<file path="src/rtl/mem_stage.sv">
// Load/store stage between execute and register-file write port rd2; runs one op at a time on a req/ack bus.
// Latency: accept at edge N, bus request visible after N; ack at edge N+1 gives rd2 write-back for one cycle.
// Backpressure: in_ready is low for the whole bus transaction; mem_req is held until mem_ack or TIMEOUT expiry.
//
// Parameters: TIMEOUT - cycles mem_req may stay unacknowledged before the op is aborted (>= 2).
// Build option: define MEM_STAGE_MISALIGN_TRAP_EN to reject misaligned half/word accesses with bus_err;
//               when undefined, misaligned half/word addresses are force-aligned and proceed normally.
// Ports:
//   clk, rst            clock, asynchronous active-high reset
//   in_valid/in_ready   op handshake from execute; in_store, in_funct3, in_addr, in_wdata, in_rd describe the op
//   mem_req/mem_ack     bus handshake; mem_we, mem_addr (word aligned), mem_be, mem_wdata, mem_rdata
//   rd2_addr/rd2_data   one-cycle load write-back (rd2_addr = 0 means no write)
//   bus_err             one-cycle pulse on timeout or illegal/rejected op
module mem_stage #(
    parameter int TIMEOUT = 16
) (
    input  logic        clk,
    input  logic        rst,
    input  logic        in_valid,
    output logic        in_ready,
    input  logic        in_store,
    input  logic [2:0]  in_funct3,
    input  logic [31:0] in_addr,
    input  logic [31:0] in_wdata,
    input  logic [4:0]  in_rd,
    output logic        mem_req,
    output logic        mem_we,
    output logic [31:0] mem_addr,
    output logic [3:0]  mem_be,
    output logic [31:0] mem_wdata,
    input  logic        mem_ack,
    input  logic [31:0] mem_rdata,
    output logic [4:0]  rd2_addr,
    output logic [31:0] rd2_data,
    output logic        bus_err
);

    localparam int CW = $clog2(TIMEOUT + 1);

    typedef enum logic {IDLE, BUS} state_t;

    state_t        state_q;
    logic [CW-1:0] cnt_q;
    logic          store_q;
    logic          uns_q;
    logic [1:0]    size_q;
    logic [1:0]    lane_q;
    logic [4:0]    rd_q;
    logic          mem_req_q;
    logic          mem_we_q;
    logic [31:0]   mem_addr_q;
    logic [3:0]    mem_be_q;
    logic [31:0]   mem_wdata_q;
    logic [4:0]    rd2_addr_q;
    logic [31:0]   rd2_data_q;
    logic          bus_err_q;

    // Decode of the op presented by execute
    logic [1:0]  size_d;
    logic        legal_d;
    logic        ok_d;
    logic [1:0]  lane_d;
    logic [3:0]  be_d;
    logic [31:0] wdata_d;
    logic [31:0] shifted_d;
    logic [31:0] load_d;

    assign size_d = in_funct3[1:0];

    // Stores only have 000/001/010; loads additionally have the unsigned 100/101 forms
    assign legal_d = in_store ? (!in_funct3[2] && size_d != 2'b11)
                              : (size_d != 2'b11 && !(in_funct3[2] && size_d == 2'b10));

`ifdef MEM_STAGE_MISALIGN_TRAP_EN
    logic misal_d;
    assign misal_d = (size_d == 2'b01 && in_addr[0]) || (size_d == 2'b10 && in_addr[1:0] != 2'b00);
    assign ok_d    = legal_d && !misal_d;
`else
    assign ok_d    = legal_d;
`endif

    // Lane is force-aligned to the access size; in the trap build only aligned ops get here anyway
    always_comb begin
        lane_d  = in_addr[1:0];
        be_d    = 4'b1111;
        wdata_d = in_wdata;
        case (size_d)
            2'b00: begin
                be_d    = 4'b0001 << in_addr[1:0];
                wdata_d = {4{in_wdata[7:0]}};
            end
            2'b01: begin
                lane_d  = {in_addr[1], 1'b0};
                be_d    = 4'b0011 << {in_addr[1], 1'b0};
                wdata_d = {2{in_wdata[15:0]}};
            end
            default: begin
                lane_d  = 2'b00;
                be_d    = 4'b1111;
                wdata_d = in_wdata;
            end
        endcase
    end

    // Load data alignment and extension from the latched lane/size
    assign shifted_d = mem_rdata >> {lane_q, 3'b000};

    always_comb begin
        load_d = shifted_d;
        case (size_q)
            2'b00:   load_d = {{24{!uns_q && shifted_d[7]}}, shifted_d[7:0]};
            2'b01:   load_d = {{16{!uns_q && shifted_d[15]}}, shifted_d[15:0]};
            default: load_d = shifted_d;
        endcase
    end

    always_ff @(posedge clk or posedge rst) begin
        if (rst) begin
            state_q     <= IDLE;
            cnt_q       <= '0;
            store_q     <= 1'b0;
            uns_q       <= 1'b0;
            size_q      <= 2'b00;
            lane_q      <= 2'b00;
            rd_q        <= 5'd0;
            mem_req_q   <= 1'b0;
            mem_we_q    <= 1'b0;
            mem_addr_q  <= 32'd0;
            mem_be_q    <= 4'd0;
            mem_wdata_q <= 32'd0;
            rd2_addr_q  <= 5'd0;
            rd2_data_q  <= 32'd0;
            bus_err_q   <= 1'b0;
        end else begin
            // Pulse outputs default low every cycle
            bus_err_q  <= 1'b0;
            rd2_addr_q <= 5'd0;
            case (state_q)
                IDLE: begin
                    if (in_valid) begin
                        if (ok_d) begin
                            state_q     <= BUS;
                            cnt_q       <= '0;
                            store_q     <= in_store;
                            uns_q       <= in_funct3[2];
                            size_q      <= size_d;
                            lane_q      <= lane_d;
                            rd_q        <= in_rd;
                            mem_req_q   <= 1'b1;
                            mem_we_q    <= in_store;
                            mem_addr_q  <= {in_addr[31:2], 2'b00};
                            mem_be_q    <= be_d;
                            mem_wdata_q <= in_store ? wdata_d : 32'd0;
                        end else begin
                            bus_err_q <= 1'b1;
                        end
                    end
                end
                BUS: begin
                    // An ack on the last allowed cycle still completes the op
                    if (mem_ack) begin
                        state_q   <= IDLE;
                        mem_req_q <= 1'b0;
                        mem_we_q  <= 1'b0;
                        mem_be_q  <= 4'd0;
                        if (!store_q) begin
                            rd2_addr_q <= rd_q;
                            rd2_data_q <= load_d;
                        end
                    end else if (cnt_q == CW'(TIMEOUT - 1)) begin
                        state_q   <= IDLE;
                        mem_req_q <= 1'b0;
                        mem_we_q  <= 1'b0;
                        mem_be_q  <= 4'd0;
                        bus_err_q <= 1'b1;
                    end else begin
                        cnt_q <= cnt_q + 1'b1;
                    end
                end
            endcase
        end
    end

    assign in_ready  = (state_q == IDLE);
    assign mem_req   = mem_req_q;
    assign mem_we    = mem_we_q;
    assign mem_addr  = mem_addr_q;
    assign mem_be    = mem_be_q;
    assign mem_wdata = mem_wdata_q;
    assign rd2_addr  = rd2_addr_q;
    assign rd2_data  = rd2_data_q;
    assign bus_err   = bus_err_q;

endmodule
</file>
<file path="config.mk">
export PLATFORM = ihp-sg13g2
export DESIGN_NAME = mem_stage
export DESIGN_NICKNAME = d
export VERILOG_FILES = /design/src/rtl/mem_stage.sv
export SDC_FILE = /design/constraint.sdc
export NUM_CORES = 1
export LEC_CHECK = 0
export BUFFER_PORTS_ARGS = -buffer_cell sg13g2_buf_4
export CAP_MARGIN = 20
export CORE_MARGIN = 20
export CORE_UTILIZATION = 56
export CTS_CLUSTER_SIZE = 8
export DETAILED_ROUTE_END_ITERATION = 8
export GPL_TIMING_DRIVEN = 1
export PLACE_DENSITY = 0.88
export SLEW_MARGIN = 5
export SYNTH_ARGS = -nofsm -noshare
export SYNTH_HDL_FRONTEND = slang
export SYNTH_SLANG_ARGS = --single-unit
</file>
<file path="constraint.sdc">
create_clock -name clk -period 4 [get_ports clk]
set_clock_uncertainty 0.05 [all_clocks]
set_input_delay 0.4 -clock clk [delete_from_list [all_inputs] [get_ports clk]]
set_output_delay 0.4 -clock clk [all_outputs]
set_load 0.01 [all_outputs]
</file>
### Word level (Yosys, flattened, before mapping)

Cells that the tools add are included.

| word-level totals | value |
|---|---|
| bits in registers | 123 |
| input bits | 109 |
| logic and storage cells | 82 |

| operators by class | value |
|---|---|
| add/sub/neg operators | 1 |
| equal/unequal tests | 10 |
| shift-type cells | 3 |
| multiplexer cells | 37 |
| bitwise operators | 2 |
| reductions and logical operators | 14 |

Operators by type and width:

| operator | count |
|---|---|
| 32-bit one-hot mux with 2 select lines | 2 |
| 5-bit two-way mux | 7 |
| 32-bit two-way mux | 1 |
| 32-bit by 5-bit right shift with 32-bit output | 1 |
| 4-bit two-way mux | 4 |
| 4-bit one-hot mux with 2 select lines | 2 |
| 1-bit two-way mux | 15 |
| 5-bit one-hot mux with 2 select lines | 1 |
| 3-bit AND reduction | 3 |
| 2-bit != test (second input constant) | 4 |
| 1-bit one-hot mux with 2 select lines | 4 |
| 5-bit by 1-bit adder with 5-bit output (second input constant) | 1 |
| 5-bit by 4-bit equality test with 1-bit output (second input constant) | 1 |
| 1-bit logical AND | 5 |
| 2-bit by 1-bit equality test with 1-bit output (second input constant) | 2 |
| 2-bit logical NOT | 2 |
| 2-bit one-hot mux with 2 select lines | 1 |
| 4-bit AND reduction | 1 |
| 1-bit by 2-bit left shift with 4-bit output (first input constant) | 1 |
| 2-bit by 2-bit left shift with 4-bit output (first input constant) | 1 |
| 1-bit logical NOT | 3 |
| 3-bit by 2-bit != test with 1-bit output (second input constant) | 1 |
| 2-bit equality test (second input constant) | 1 |
| 2-bit by 1-bit != test with 1-bit output (second input constant) | 1 |
| 1-bit inverter | 2 |

### Logic depth before layout (Yosys ltp)

Gate-level depths: netlist of the first run.

| logic depth | value |
|---|---|
| depth in word-level cells | 8 |
| gate-level depth with buffers | 8 |

### Least setup slack after synthesis of the first run

Ideal clock, no wire load.

| timing path | value |
|---|---|
| kind | in2reg |
| start | in in_funct3[0] |
| end | reg rd_q[0] |
| library setup time | 0.122 ns |
| arrival | 1.064 ns |
| data required time | 3.828 ns |
| path slack | 2.765 ns |
| stages | 6 |
| path buffers | 3 |
| cells stage by stage | buf_8 -> o21ai_1 -> and3_1 -> buf_8 -> buf_8 -> mux2_1 |

| between the ends | value |
|---|---|
| cells in the longest elaborated chain, start to end | 6 |
| elaborated cells on any way between the ends | 8 |
| classes of those cells | 2 x eq/ne; 1 x mux; 5 x reduce/logical |

RTL lines:

| element | line | source |
|---|---|---|
| start: declaration | 22 | `input logic [2:0] in_funct3,` |
| 2-bit equality test | 72 | `: (size_d != 2'b11 && !(in_funct3[2] && size_d == 2'b10));` |
| 1-bit logical AND | 72 |  |
| 1-bit logical NOT | 72 |  |
| 1-bit logical AND | 72 |  |
| 1-bit two-way mux (*) | 71 | `assign legal_d = in_store ? (!in_funct3[2] && size_d != 2'b11)` |
| 3-bit AND reduction (no source line) (*) | - |  |
| end signal: assignment | 148 | `rd_q <= in_rd;` |
| end: declaration | 48 | `logic [4:0] rd_q;` |

Every way passes the cells marked *; elsewhere a longest branch is shown, timed or not.
A chain may end at the register's enable or synchronous reset.

### Worst setup path after layout of the first run

| timing path | value |
|---|---|
| start | reg state_q |
| end | reg mem_addr_q[29] (netlist: mem_addr[29]) |

| between the ends | value |
|---|---|
| cells in the longest elaborated chain, start to end | 2 |

RTL lines:

| element | line | source |
|---|---|---|
| start: declaration | 42 | `state_t state_q;` |
| start signal: assignment | 119 | `state_q <= IDLE;` |
| start signal: assignment | 142 | `state_q <= BUS;` |
| start signal: assignment | 162 | `state_q <= IDLE;` |
| 1-bit inverter (no source line) | - |  |
| 3-bit AND reduction (no source line) | - |  |
| end signal: assignment | 151 | `mem_addr_q <= {in_addr[31:2], 2'b00};` |
| end: declaration | 51 | `logic [31:0] mem_addr_q;` |

No other way between the ends.

==> flow_summary.rst, run 1 <==
.. list-table::
   :header-rows: 1

   * - Metric
     - Value
   * - Largest cells by area after synthesis
     - sg13g2_dfrbpq_1 (55%), sg13g2_mux2_1 (14%), sg13g2_o21ai_1 (5.5%), sg13g2_nand2_1 (3.2%), sg13g2_inv_1 (2.6%)
   * - Pins over their fanout limit
     - 1
   * - Post-cts sizing count
     - 0
   * - Area of the core region
     - 19000 µm²
   * - Unrepaired setup endpoints after global routing
     - no
   * - Remaining DRCs
     - 0
   * - # IOs
     - approximately 220
   * - Final slew viol count
     - 0
   * - Transition time at the pin with the least slew margin
     - 356 ps
   * - Synth Warn #
     - 1
   * - Number of instances in the synthesized netlist
     - 576
   * - Wire length of the first global-routing pass
     - 41100 µm
   * - Gp weighted congestion
     - approximately 0.62
   * - Die outline height
     - 180 µm
   * - Pwr Density
     - ~320 nW/µm²
   * - Commonest cells after routing, fill and taps aside
     - sg13g2_buf_4 (215), sg13g2_dfrbpq_1 (123), sg13g2_mux2_1 (87), sg13g2_o21ai_1 (66), sg13g2_buf_1 (65)
   * - WL/cell
     - 31.2 µm
   * - Outcome
     - complete, but fails checks
   * - Final net count
     - just under 1000
   * - Die Wd
     - 180 µm
   * - Number of H-tree levels
     - 5
   * - Combinational family with the most area after synthesis
     - multiplexers
   * - Fraction of the mapped netlist area in simple logic gates
     - 0.111
   * - Data required, critical path
     - 4190 ps
   * - Reported leakage power
     - 388 nW
   * - Placed instance area
     - between 10000 and 15000 µm²
   * - Largest fanout of any net on the critical path
     - 8
   * - Cell count after placement
     - 812
   * - Total length of routed Metal3 wires
     - 12500 µm
   * - Final Cycle Share
     - 0.473
   * - Total standard cell area after synthesis
     - 11000 µm²
   * - Synthesized area per cell
     - roughly 19 µm²
   * - Rel. slew slack
     - 0.858
   * - Post-synthesis to final-layout area growth
     - 40.8%
   * - Count of routing violations after the opening detailed-route iteration
     - 348
   * - Buffers added on ports
     - 215
   * - Multiplexer fraction of the synthesized cell area
     - 0.147
   * - DR WL Metal4
     - roughly 840 µm
   * - Antenna Cells
     - 0
   * - Post-layout minimum cycle time
     - 1890 ps
   * - Effective utilization at floorplan
     - 0.578
   * - Post-CTS setup buffer count
     - 0
   * - TritonCTS clock tree
     - built
   * - Initial antenna violation count
     - 0
   * - Metal2 routed wirelength after detailed routing
     - 13600 µm
   * - Num rows
     - 36
   * - Total congestion overflow
     - 0
   * - Worst ir drop on vdd
     - 0.00320 V
   * - Setup Total Neg Slack
     - 0 ps
   * - Number of antenna-violating nets in the routed design
     - 0
   * - Clock latency reported for the late side of the worst-skew pair
     - ~360 ps
   * - Endpoint arrival time on the critical path
     - about 2100 ps
   * - Root buffer cell
     - sg13g2_buf_8
   * - Number of buffers created by CTS
     - 49
   * - Fraction of synthesized cell area in xor and xnor cells
     - 0
   * - Via count of the first global-routing pass
     - around 5600
   * - Vias per Instance
     - 6.08
   * - Flop and latch count out of synthesis
     - 123
   * - Largest net degree at the start of global routing
     - 17
   * - CP Class
     - flop to flop
   * - Final standard cell area without fillers
     - 15500 µm²
   * - Class of the tightest hold or removal check
     - input pin to flop
   * - Setup-failing EPs final
     - 0
   * - Die footprint
     - 32400 µm²
   * - Fraction of the mapped netlist area in compound gates
     - 0.107
   * - Max_cap viols
     - 0
   * - Via count
     - 5266
   * - Hold Violations, Final
     - 0
   * - Max Buffers Root-to-Sink
     - 3
   * - Number of distinct library cells after synthesis
     - 29
   * - Cell Count, Final, Fillers Out
     - 866
   * - Clock-pin slew reported for the worst setup and hold paths after clock tree synthesis
     - around 20 ps
   * - Most common cell after layout, fill and taps aside
     - sg13g2_buf_4
   * - Overall fraction of global-route tracks in use
     - 0.111
   * - Area share of the largest cell type after synthesis
     - 0.549
   * - Number of detailed-route iterations in the first pass
     - 4
   * - Inserted tap cell count
     - 0
   * - Hold_buf cts
     - 0
   * - Share of synthesized area occupied by flip-flops and latches
     - 0.549
   * - CTS sink count
     - 123
   * - Detailed placer's ending HPWL
     - 21100 µm
   * - Total Wirelength
     - 27000 µm
   * - Failing checks
     - max-fanout violations
   * - Type of element capturing the critical path
     - flop
   * - Cell taking the most area after synthesis
     - sg13g2_dfrbpq_1
   * - Achievable Freq
     - 0.528 GHz
   * - Startpoint Class
     - flop
   * - Fillcell total
     - between 600 and 700
   * - Share of layout cells above drive strength 1
     - 0.311
[flip-flops by register name (all words and copies together), names as in the netlist, 2 cells and up]
name       flops
rd2_addr       5
rd2_data      32
mem_addr      30
mem_wdata     32
mem_be         4
size_q         2
rd_q           5
lane_q         2
cnt_q          5
[Yosys cell counts (all sizes together)]
cell,count
dfrbpq,123
mux2,87
o21ai,66
inv,54
nand2,49
buf,45
nand3,30
a21oi,27
nor2,18
a22oi,17
nand2b,15
nor2b,12
nor3,12
and2,7
a221oi,6
a21o,4
and3,1
mux4,1
or4,1
tielo,1
[worst paths after layout]
kind                                startpoint                        end  slack [ps]  cells past startpoint
max                          state_q$_DFF_PP0_   mem_addr[29]$_DFFE_PP0P_        2110                      7
min                                   in_store  mem_wdata[31]$_DFFE_PP0P_         170                      3
max reg2reg                  state_q$_DFF_PP0_   mem_addr[29]$_DFFE_PP0P_        2110                      7
min reg2reg                rd_q[2]$_DFFE_PP0P_      rd2_addr[2]$_DFF_PP0_         220                      1
max in group asynchronous                  rst   mem_wdata[4]$_DFFE_PP0P_        2660                      6
min in group asynchronous                  rst    rd2_data[1]$_DFFE_PP0P_         260                      2
[critical path, stage by stage (launching register included)]
cell,delay [ps]
sg13g2_dfrbpq_1,250
sg13g2_nor2b_1,160
sg13g2_nand3_1,290
sg13g2_buf_1,210
sg13g2_buf_1,210
sg13g2_buf_1,210
sg13g2_buf_1,220
sg13g2_mux2_1,180
[where the power goes]
| group | internal, W | switching (W) |
|---|---|---|
| Sequential | 0.00214 | 0.000161 |
| Combinational | 0.000558 | 0.000422 |
| Clock | 0.00119 | 0.000470 |
| Total | 0.00389 | 0.00105 |
[metal layers]
metal   GRT usage  share of wire  vias up
Metal1          -              -     2635
Metal2      0.270           0.50     2484
Metal3      0.179           0.46      147
Metal4    0.00482          0.031        0
Metal5          0              0        -
[metrics by stage]
step / util / power (W) / setup WS (ps) / hold slack, ps
final: 0.814 / 0.00494 / 2110 / 172
after global routing: 0.814 / 0.00512 / 1960 / 148
after CTS: 0.814 / 0.00496 / 2140 / 154
after detailed placement: 0.733 / 0.00329 / 1930 / 215
after global placement: 0.733 / 0.00325 / 1990 / 206
after floorplan: - / 0.00273 / 1240 / 196
[cell families after synthesis]
group	after synthesis
and+or+nand+nor	145
muxes	88
buffers and inverters	99
other	1
DFF	123
AOI/OAI and AO/OA	120
[final cells by class]
cell class / count / area [µm²] / share of cell area
Tie cell: 2 / 14.5 / 0.000939
Clock inverter: 5 / 27.2 / 0.00176
Clock buffer: 49 / 1500 / 0.0973
Multi-Input combinational cell: 353 / 4010 / 0.259
Inverter: 54 / 296 / 0.0191
Timing Repair Buffer: 280 / 3590 / 0.232
Sequential cell: 123 / 6030 / 0.390
No activity file was read; power rests on OpenSTA's default activity.
==> run 2, diff against run 1 <==
--- a/config.mk
+++ b/config.mk
@@ -5,14 +5,15 @@
 export SDC_FILE = /design/constraint.sdc
 export NUM_CORES = 1
 export LEC_CHECK = 0
+export ABC_AREA = 1
 export BUFFER_PORTS_ARGS = -buffer_cell sg13g2_buf_4
 export CAP_MARGIN = 20
 export CORE_MARGIN = 20
-export CORE_UTILIZATION = 56
+export CORE_UTILIZATION = 47
 export CTS_CLUSTER_SIZE = 8
 export DETAILED_ROUTE_END_ITERATION = 8
 export GPL_TIMING_DRIVEN = 1
-export PLACE_DENSITY = 0.88
+export PLACE_DENSITY = 0.78
 export SLEW_MARGIN = 5
 export SYNTH_ARGS = -nofsm -noshare
 export SYNTH_HDL_FRONTEND = slang
==> constraint.sdc (replaced) <==
create_clock -name clk -period 1.72 [get_ports clk]
set_clock_uncertainty 0.05 [all_clocks]
set_input_delay 0.172 -clock clk [delete_from_list [all_inputs] [get_ports clk]]
set_output_delay 0.172 -clock clk [all_outputs]
set_load 0.01 [all_outputs]
==> flow_summary.rst, run 2 <==
.. list-table::
   :header-rows: 1

   * - Metric
     - Value
   * - Share of synthesized area occupied by flip-flops and latches
     - 0.539 (was 0.549)
   * - Post-layout minimum cycle time
     - between 1500 and 2000 ps
   * - Type of element capturing the critical path
     - flop (unchanged)
   * - Reported leakage power
     - 576 nW (was 388 nW)
   * - Total length of routed Metal3 wires
     - 13200 µm (was 12500 µm)
   * - Worst ir drop on vdd
     - 0.00820 V (was 0.00320 V)
   * - Die Wd
     - 194 µm (was 180 µm)
   * - Count of routing violations after the opening detailed-route iteration
     - 280 (was 348)
   * - Hold Violations, Final
     - 0 (unchanged)
   * - Post-cts sizing count
     - 0 (unchanged)
   * - Failing checks
     - max-fanout violations (unchanged)
   * - Number of distinct library cells after synthesis
     - 26 (was 29)
   * - Startpoint Class
     - input pin (was flop)
   * - WL/cell
     - 26.3 µm (was 31.2 µm)
   * - Largest net degree at the start of global routing
     - 17 (unchanged)
   * - Die footprint
     - 37800 µm² (was 32400 µm²)
   * - Largest cells by area after synthesis
     - sg13g2_dfrbpq_1 (54%), sg13g2_nand2_1 (13%), sg13g2_o21ai_1 (6.8%), sg13g2_nor2_1 (3.6%), sg13g2_inv_1 (3.5%) (was sg13g2_dfrbpq_1 (55%), sg13g2_mux2_1 (14%), sg13g2_o21ai_1 (5.5%), sg13g2_nand2_1 (3.2%), sg13g2_inv_1 (2.6%))
   * - Number of buffers created by CTS
     - 49 (unchanged)
   * - Root buffer cell
     - sg13g2_buf_8 (unchanged)
   * - Flop and latch count out of synthesis
     - 123 (unchanged)
   * - Cells along the critical path
     - dlygate4sd3_1, buf_4, buf_1, a21oi_2, nand2_1, buf_1, buf_1, buf_1, nand2_1, o21ai_1 (was nor2b_1, nand3_1, buf_1, buf_1, buf_1, buf_1, mux2_1)
   * - Max_cap viols
     - 0 (unchanged)
   * - Post-synthesis to final-layout area growth
     - 49.6% (was 40.8%)
   * - Post-route total power
     - 0.0114 W (was 0.00494 W)
   * - Commonest cells after routing, fill and taps aside
     - sg13g2_buf_4 (215), sg13g2_nand2_1 (206), sg13g2_dfrbpq_1 (123), sg13g2_o21ai_1 (84), sg13g2_buf_1 (80) (was sg13g2_buf_4 (215), sg13g2_dfrbpq_1 (123), sg13g2_mux2_1 (87), sg13g2_o21ai_1 (66), sg13g2_buf_1 (65))
   * - Initial antenna violation count
     - 0 (unchanged)
   * - Via count
     - 6030 (was 5266)
   * - Transition time at the pin with the least slew margin
     - 391 ps (was 356 ps)
   * - Achievable Freq
     - 0.610 GHz
   * - Cell taking the most area after synthesis
     - sg13g2_dfrbpq_1 (unchanged)
   * - Cell with the most instances after synthesis
     - sg13g2_nand2_1 (was sg13g2_dfrbpq_1)
   * - Largest fanout of any net on the critical path
     - 8 (unchanged)
   * - Total standard cell area after synthesis
     - 11200 µm² (was 11000 µm²)
   * - Final slew viol count
     - 0 (unchanged)
   * - Clock latency reported for the late side of the worst-skew pair
     - 360 ps (about the same)
   * - Unrepaired setup endpoints after global routing
     - no (unchanged)
   * - Vias per Instance
     - 5.46 (was 6.08)
   * - Share of layout cells above drive strength 1
     - 0.287 (was 0.311)
   * - Number of instances in the synthesized netlist
     - 744 (was 576)
   * - Area of the core region
     - 23300 µm² (was 19000 µm²)
   * - Effective utilization at floorplan
     - 0.480 (was 0.578)
   * - Final net count
     - 1210 (was 972)
   * - Total congestion overflow
     - 0 (unchanged)
   * - Max Buffers Root-to-Sink
     - 3 (unchanged)
   * - Rel. slew slack
     - 0.844 (was 0.858)
   * - Hold_buf cts
     - 49 (was 0)
   * - Data required, critical path
     - 1890 ps (was 4190 ps)
   * - Endpoint arrival time on the critical path
     - 1810 ps (was 2080 ps)
   * - Outcome
     - complete, but fails checks (unchanged)
   * - Number of antenna-violating nets in the routed design
     - 0 (unchanged)
   * - Buffers & Inverters on Critical Path
     - 6 (was 4)
   * - Crit path top cell by count
     - sg13g2_buf_1 (unchanged)
   * - Most common cell after layout, fill and taps aside
     - sg13g2_buf_4 (unchanged)
   * - Class of the tightest hold or removal check
     - input pin to flop (unchanged)
   * - Pwr Density
     - 683 nW/µm² (was 320 nW/µm²)
   * - CTS sink count
     - 123 (unchanged)
   * - DR WL Metal4
     - 745 µm (was 844 µm)
   * - Most numerous cell types in the synthesized netlist
     - sg13g2_nand2_1 (206), sg13g2_dfrbpq_1 (123), sg13g2_o21ai_1 (84) (was sg13g2_dfrbpq_1 (123), sg13g2_mux2_1 (87), sg13g2_o21ai_1 (66))
   * - TritonCTS clock tree
     - built (unchanged)
   * - # IOs
     - 218 (unchanged)
   * - Fillcell total
     - 1022 (was 662)
   * - Synth Warn #
     - 1 (unchanged)
   * - Setup-failing EPs final
     - 0 (unchanged)
   * - Cell family with most CP delay
     - buffers and inverters (unchanged)
   * - Via count of the first global-routing pass
     - 6247 (was 5559)
   * - Die outline height
     - 194 µm (was 180 µm)
   * - Inserted tap cell count
     - 0 (unchanged)
   * - Remaining DRCs
     - 0 (unchanged)
   * - Buffers added on ports
     - 215 (unchanged)
   * - Post-CTS setup buffer count
     - 0 (unchanged)
   * - Setup Total Neg Slack
     - 0 ps (unchanged)
   * - Gp weighted congestion
     - 0.609 (was 0.616)
   * - Clock-pin slew reported for the worst setup and hold paths after clock tree synthesis
     - 20 ps (about the same)
   * - Primary FF master, synth
     - sg13g2_dfrbpq_1 (unchanged)
   * - Number of H-tree levels
     - 5 (unchanged)
   * - Final Cycle Share
     - 0.952
   * - Antenna Cells
     - 0 (unchanged)
   * - Wire length of the first global-routing pass
     - 43500 µm (was 41100 µm)
   * - Synthesized area per cell
     - 15.0 µm² (was 19.1 µm²)
   * - Area share of the largest cell type after synthesis
     - 0.539 (was 0.549)
   * - Pins over their fanout limit
     - 1 (unchanged)
   * - Number of detailed-route iterations in the first pass
     - 4 (unchanged)
   * - CP Class
     - input pin to flop (was flop to flop)
   * - Overall fraction of global-route tracks in use
     - 0.103 (was 0.111)
   * - Metal2 routed wirelength after detailed routing
     - 15000 µm (was 13600 µm)
   * - Total Wirelength
     - 29000 µm (was 27000 µm)
   * - Num rows
     - 40 (was 36)
   * - Stage delay of the slowest cell on the critical path
     - 360 ps (was 290 ps)
   * - Cell with the largest stage delay on the worst path
     - sg13g2_dlygate4sd3_1 (was sg13g2_nand3_1)
   * - Detailed placer's ending HPWL
     - 21700 µm (was 21100 µm)
==> run 2: worst min-delay path, stage by stage <==
cell	delay, ps
sg13g2_buf_4	60
sg13g2_inv_1	30
sg13g2_o21ai_1	60
sg13g2_nand2_1	40
sg13g2_nand2_1	40
==> run 2: report_power, final <==
group | internal [W] | switching (W)
registers | 0.00490 | 0.000317
logic | 0.00123 | 0.00110
clock network | 0.00276 | 0.00111
total | 0.00889 | 0.00253
==> run 2: final cells by class <==
cell class              instances  area [µm²]  area share
clock buffers                  49        1500      0.0899
clock inverters                 5        27.2     0.00163
inverters                      78         454      0.0271
multi-input cells             498        4160       0.249
flip-flops and latches        123        6030       0.360
tie cells                       2        14.5    0.000867
repair buffers                349        4550       0.272
==> run 2: layer usage <==
layer	vias up	global-route usage	part of all wire
Metal5	-	0	0.00072
Metal4	2	0.00179	0.026
Metal3	135	0.168	0.46
Metal2	2733	0.253	0.52
Metal1	3160	-	-
==> run 2: cell families after synthesis <==
kind of cell / Yosys count / share of synthesized area
buffers and inverters: 122 / 0.0887
AOI/OAI and AO/OA: 133 / 0.110
and+or+nand+nor: 365 / 0.262
other: 1 / 0.000649
DFF: 123 / 0.539
==> run 2: through the flow <==
step | cells | hold slack (ps) | cell area [µm²] | utilization | worst slack, ps
after detailed placement | 1001 | 216 | 14400 | 0.618 | 219
after global placement | 1001 | 219 | 14400 | 0.618 | 286
final | 1104 | 27.7 | 16700 | 0.718 | 81.9
after global routing | 1104 | 25.3 | 16700 | 0.718 | 1.04
after floorplan | 745 | 204 | 11200 | - | 211
after CTS | 1104 | 8.48 | 16700 | 0.718 | 237
==> run 2: worst paths after layout <==
kind | from | endpoint | slack, ps | depth (start not counted)
max reg2reg | state_q$_DFF_PP0_ | mem_addr[29]$_DFFE_PP0P_ | 210 | 9
min reg2reg | rd_q[2]$_DFFE_PP0P_ | rd2_addr[2]$_DFF_PP0_ | 230 | 2
min | in_wdata[13] | mem_wdata[13]$_DFFE_PP0P_ | 30 | 5
max in group asynchronous | rst | mem_addr[28]$_DFFE_PP0P_ | 1110 | 4
min in group asynchronous | rst | mem_addr[12]$_DFFE_PP0P_ | 180 | 3
max | in_funct3[1] | mem_addr[29]$_DFFE_PP0P_ | 80 | 10
==> run 3, diff against run 2 <==
--- a/config.mk
+++ b/config.mk
@@ -6,7 +6,7 @@
 export NUM_CORES = 1
 export LEC_CHECK = 0
 export ABC_AREA = 1
-export BUFFER_PORTS_ARGS = -buffer_cell sg13g2_buf_4
+export BUFFER_PORTS_ARGS = -buffer_cell sg13g2_buf_2
 export CAP_MARGIN = 20
 export CORE_MARGIN = 20
 export CORE_UTILIZATION = 47
==> flow_summary.rst, run 3 (synthesis gave the netlist of run 2 again) <==
.. list-table::
   :header-rows: 1

   * - Metric
     - Value
   * - Outcome
     - complete, but fails checks (unchanged)
   * - Failing checks
     - max-fanout violations (unchanged)
   * - Type of element capturing the critical path
     - flop (unchanged)
   * - Wire length of the first global-routing pass
     - 41400 µm (was 43500 µm)
   * - Count of routing violations after the opening detailed-route iteration
     - 281 (was 280)
   * - CTS sink count
     - 123 (unchanged)
   * - Achievable Freq
     - 0.708 GHz (was 0.610 GHz)
   * - Commonest cells after routing, fill and taps aside
     - sg13g2_buf_2 (217), sg13g2_nand2_1 (206), sg13g2_dfrbpq_1 (123), sg13g2_buf_1 (87), sg13g2_o21ai_1 (84) (was sg13g2_buf_4 (215), sg13g2_nand2_1 (206), sg13g2_dfrbpq_1 (123), sg13g2_o21ai_1 (84), sg13g2_buf_1 (80))
   * - Pins over their fanout limit
     - 1 (unchanged)
   * - Final Cycle Share
     - 0.822 (was 0.952)
   * - Reg-to-reg slack, setup
     - 340 ps (was 210 ps)
   * - Data required, critical path
     - 1900 ps (was 1890 ps)
   * - Clock-pin slew reported for the worst setup and hold paths after clock tree synthesis
     - 20 ps (about the same)
   * - Post-layout minimum cycle time
     - 1410 ps (was 1640 ps)
   * - Max_cap viols
     - 0 (unchanged)
   * - Worst reg-to-reg path cell count
     - 9 (unchanged)
   * - Startpoint of the most critical setup path
     - in_funct3[2] (was in_funct3[1])
   * - Worst R2R End
     - mem_addr[20]$_DFFE_PP0P_ (was mem_addr[29]$_DFFE_PP0P_)
   * - Via count
     - 5932 (was 6030)
   * - Setup-failing EPs final
     - 0 (unchanged)
   * - Setup slack of the critical path after layout
     - 307 ps (was 81.9 ps)
   * - Post-cts sizing count
     - 0 (unchanged)
   * - Number of antenna-violating nets in the routed design
     - 0 (unchanged)
   * - Total Wirelength
     - 27700 µm (was 29000 µm)
   * - Remaining DRCs
     - 0 (unchanged)
   * - Hold Violations, Final
     - 0 (unchanged)
   * - Metal2 routed wirelength after detailed routing
     - 14000 µm (was 15000 µm)
   * - Max Buffers Root-to-Sink
     - 3 (unchanged)
   * - Buffers added on ports
     - 215 (unchanged)
   * - Reported leakage power
     - 622 nW (was 576 nW)
   * - Antenna Cells
     - 0 (unchanged)
   * - Die outline height
     - 194 µm (unchanged)
   * - Initial antenna violation count
     - 0 (unchanged)
   * - Vias per Instance
     - 5.36 (was 5.46)
   * - Unrepaired setup endpoints after global routing
     - no (unchanged)
   * - Post-route total power
     - 0.0110 W (was 0.0114 W)
   * - DR WL Metal4
     - 540 µm (was 745 µm)
   * - Origin of the critical flop-to-flop path
     - state_q$_DFF_PP0_ (unchanged)
   * - Effective utilization at floorplan
     - 0.480 (unchanged)
   * - Clock latency reported for the late side of the worst-skew pair
     - 360 ps (about the same)
   * - Root buffer cell
     - sg13g2_buf_8 (unchanged)
   * - Via count of the first global-routing pass
     - 6076 (was 6247)
   * - Num rows
     - 40 (unchanged)
   * - CP Class
     - input pin to flop (unchanged)
   * - Worst slack, placed
     - 254 ps (was 219 ps)
   * - Die footprint
     - 37800 µm² (unchanged)
   * - Number of detailed-route iterations in the first pass
     - 4 (unchanged)
   * - Number of buffers created by CTS
     - 49 (unchanged)
   * - Overall fraction of global-route tracks in use
     - 0.0974 (was 0.103)
   * - Class of the tightest hold or removal check
     - input pin to flop (unchanged)
   * - WL/cell
     - 25.1 µm (was 26.3 µm)
   * - Most common cell after layout, fill and taps aside
     - sg13g2_buf_2 (was sg13g2_buf_4)
   * - Final net count
     - 1212 (was 1210)
   * - Setup Total Neg Slack
     - 0 ps (unchanged)
   * - Hold path start
     - in_funct3[1] (was in_wdata[13])
   * - Share of layout cells above drive strength 1
     - 0.284 (was 0.287)
   * - Number of H-tree levels
     - 5 (unchanged)
   * - Terminating pin of the worst hold path
     - size_q[1]$_DFFE_PP0P_ (was mem_wdata[13]$_DFFE_PP0P_)
   * - Largest fanout of any net on the critical path
     - 8 (unchanged)
   * - Largest net degree at the start of global routing
     - 17 (unchanged)
   * - Pwr Density
     - 707 nW/µm² (was 683 nW/µm²)
   * - Final slew viol count
     - 0 (unchanged)
   * - Cell Count, Final, Fillers Out
     - 1106 (was 1104)
   * - Total congestion overflow
     - 0 (unchanged)
   * - Total length of routed Metal3 wires
     - 13200 µm (about the same)
   * - Endpoint arrival time on the critical path
     - 1590 ps (was 1810 ps)
   * - Placed instance area
     - 13300 µm² (was 14400 µm²)
   * - Inserted tap cell count
     - 0 (unchanged)
   * - TritonCTS clock tree
     - built (unchanged)
   * - Die Wd
     - 194 µm (unchanged)
   * - Startpoint Class
     - input pin (unchanged)
   * - Area of the core region
     - 23300 µm² (unchanged)
   * - Transition time at the pin with the least slew margin
     - 424 ps (was 391 ps)
   * - Rel. slew slack
     - 0.831 (was 0.844)
   * - # IOs
     - 218 (unchanged)
   * - Post-synthesis to final-layout area growth
     - 39.0% (was 49.6%)
   * - Final standard cell area without fillers
     - 15600 µm² (was 16700 µm²)
   * - Detailed placer's ending HPWL
     - 21300 µm (was 21700 µm)
   * - Min-Delay Path Depth
     - 3 (was 5)
   * - Cell count after placement
     - 1005 (was 1001)
   * - Gp weighted congestion
     - 0.613 (was 0.609)
   * - Worst ir drop on vdd
     - 0.0228 V (was 0.00820 V)
run 3: cell count changes in the layout (fill, tap and decap cells not counted):
cell / previous run / this run
sg13g2_buf_2: 5 / 217
sg13g2_dlygate4sd3_1: 49 / 47
sg13g2_buf_1: 80 / 87
sg13g2_buf_4: 215 / 0
run 3: what timing repair did:
item                      CTS  global route
hold buffers               47             0
hold endpoints to repair   47             0
setup buffers               0             0
run 3: how the worst max path moves through the flow:
stage,cells after the start,slack [ps],end
3_5_place_dp,10,250,mem_wdata[4]$_DFFE_PP0P_
6_report,10,310,mem_addr[20]$_DFFE_PP0P_
2_1_floorplan,1,210,bus_err$_DFF_PP0_
5_1_grt,11,190,mem_addr[20]$_DFFE_PP0P_
3_3_place_gp,10,320,mem_wdata[28]$_DFFE_PP0P_
4_1_cts,10,310,mem_addr[20]$_DFFE_PP0P_
run 3: area by class of cell:
cell class,count,area (µm²)
Clock inverter,5,27.2
Tie cell,2,14.5
Fill cell,1097,7740
Sequential cell,123,6030
Inverter,78,454
Clock buffer,49,1500
Timing Repair Buffer,351,3370
Multi-Input combinational cell,498,4160
run 3: worst max-delay path: stages:
cell,delay [ps]
sg13g2_dlygate4sd3_1,380
sg13g2_buf_2,80
sg13g2_inv_1,50
sg13g2_a21oi_1,40
sg13g2_a21oi_2,70
sg13g2_nand2_1,190
sg13g2_buf_1,190
sg13g2_buf_1,150
sg13g2_buf_1,150
sg13g2_o21ai_1,110
run 3: layer usage:
| layer | share of wire | GRT usage |
|---|---|---|
| Metal2 | 0.50 | 0.231 |
| Metal3 | 0.48 | 0.165 |
| Metal4 | 0.019 | 0.000478 |
| Metal5 | 0 | 0 |
run 3: metrics by stage:
step	hold slack, ps	util
after global placement	215	0.569
final	22.9	0.668
after floorplan	204	-
after global routing	19.7	0.668
after CTS	5.84	0.668
after detailed placement	218	0.569
run 3: where the power goes:
part	internal [W]	total, W	switching [W]
sequential	0.00490	0.00520	0.000300
clock	0.00276	0.00384	0.00108
combinational	0.000889	0.00196	0.00107
total	0.00855	0.0110	0.00245
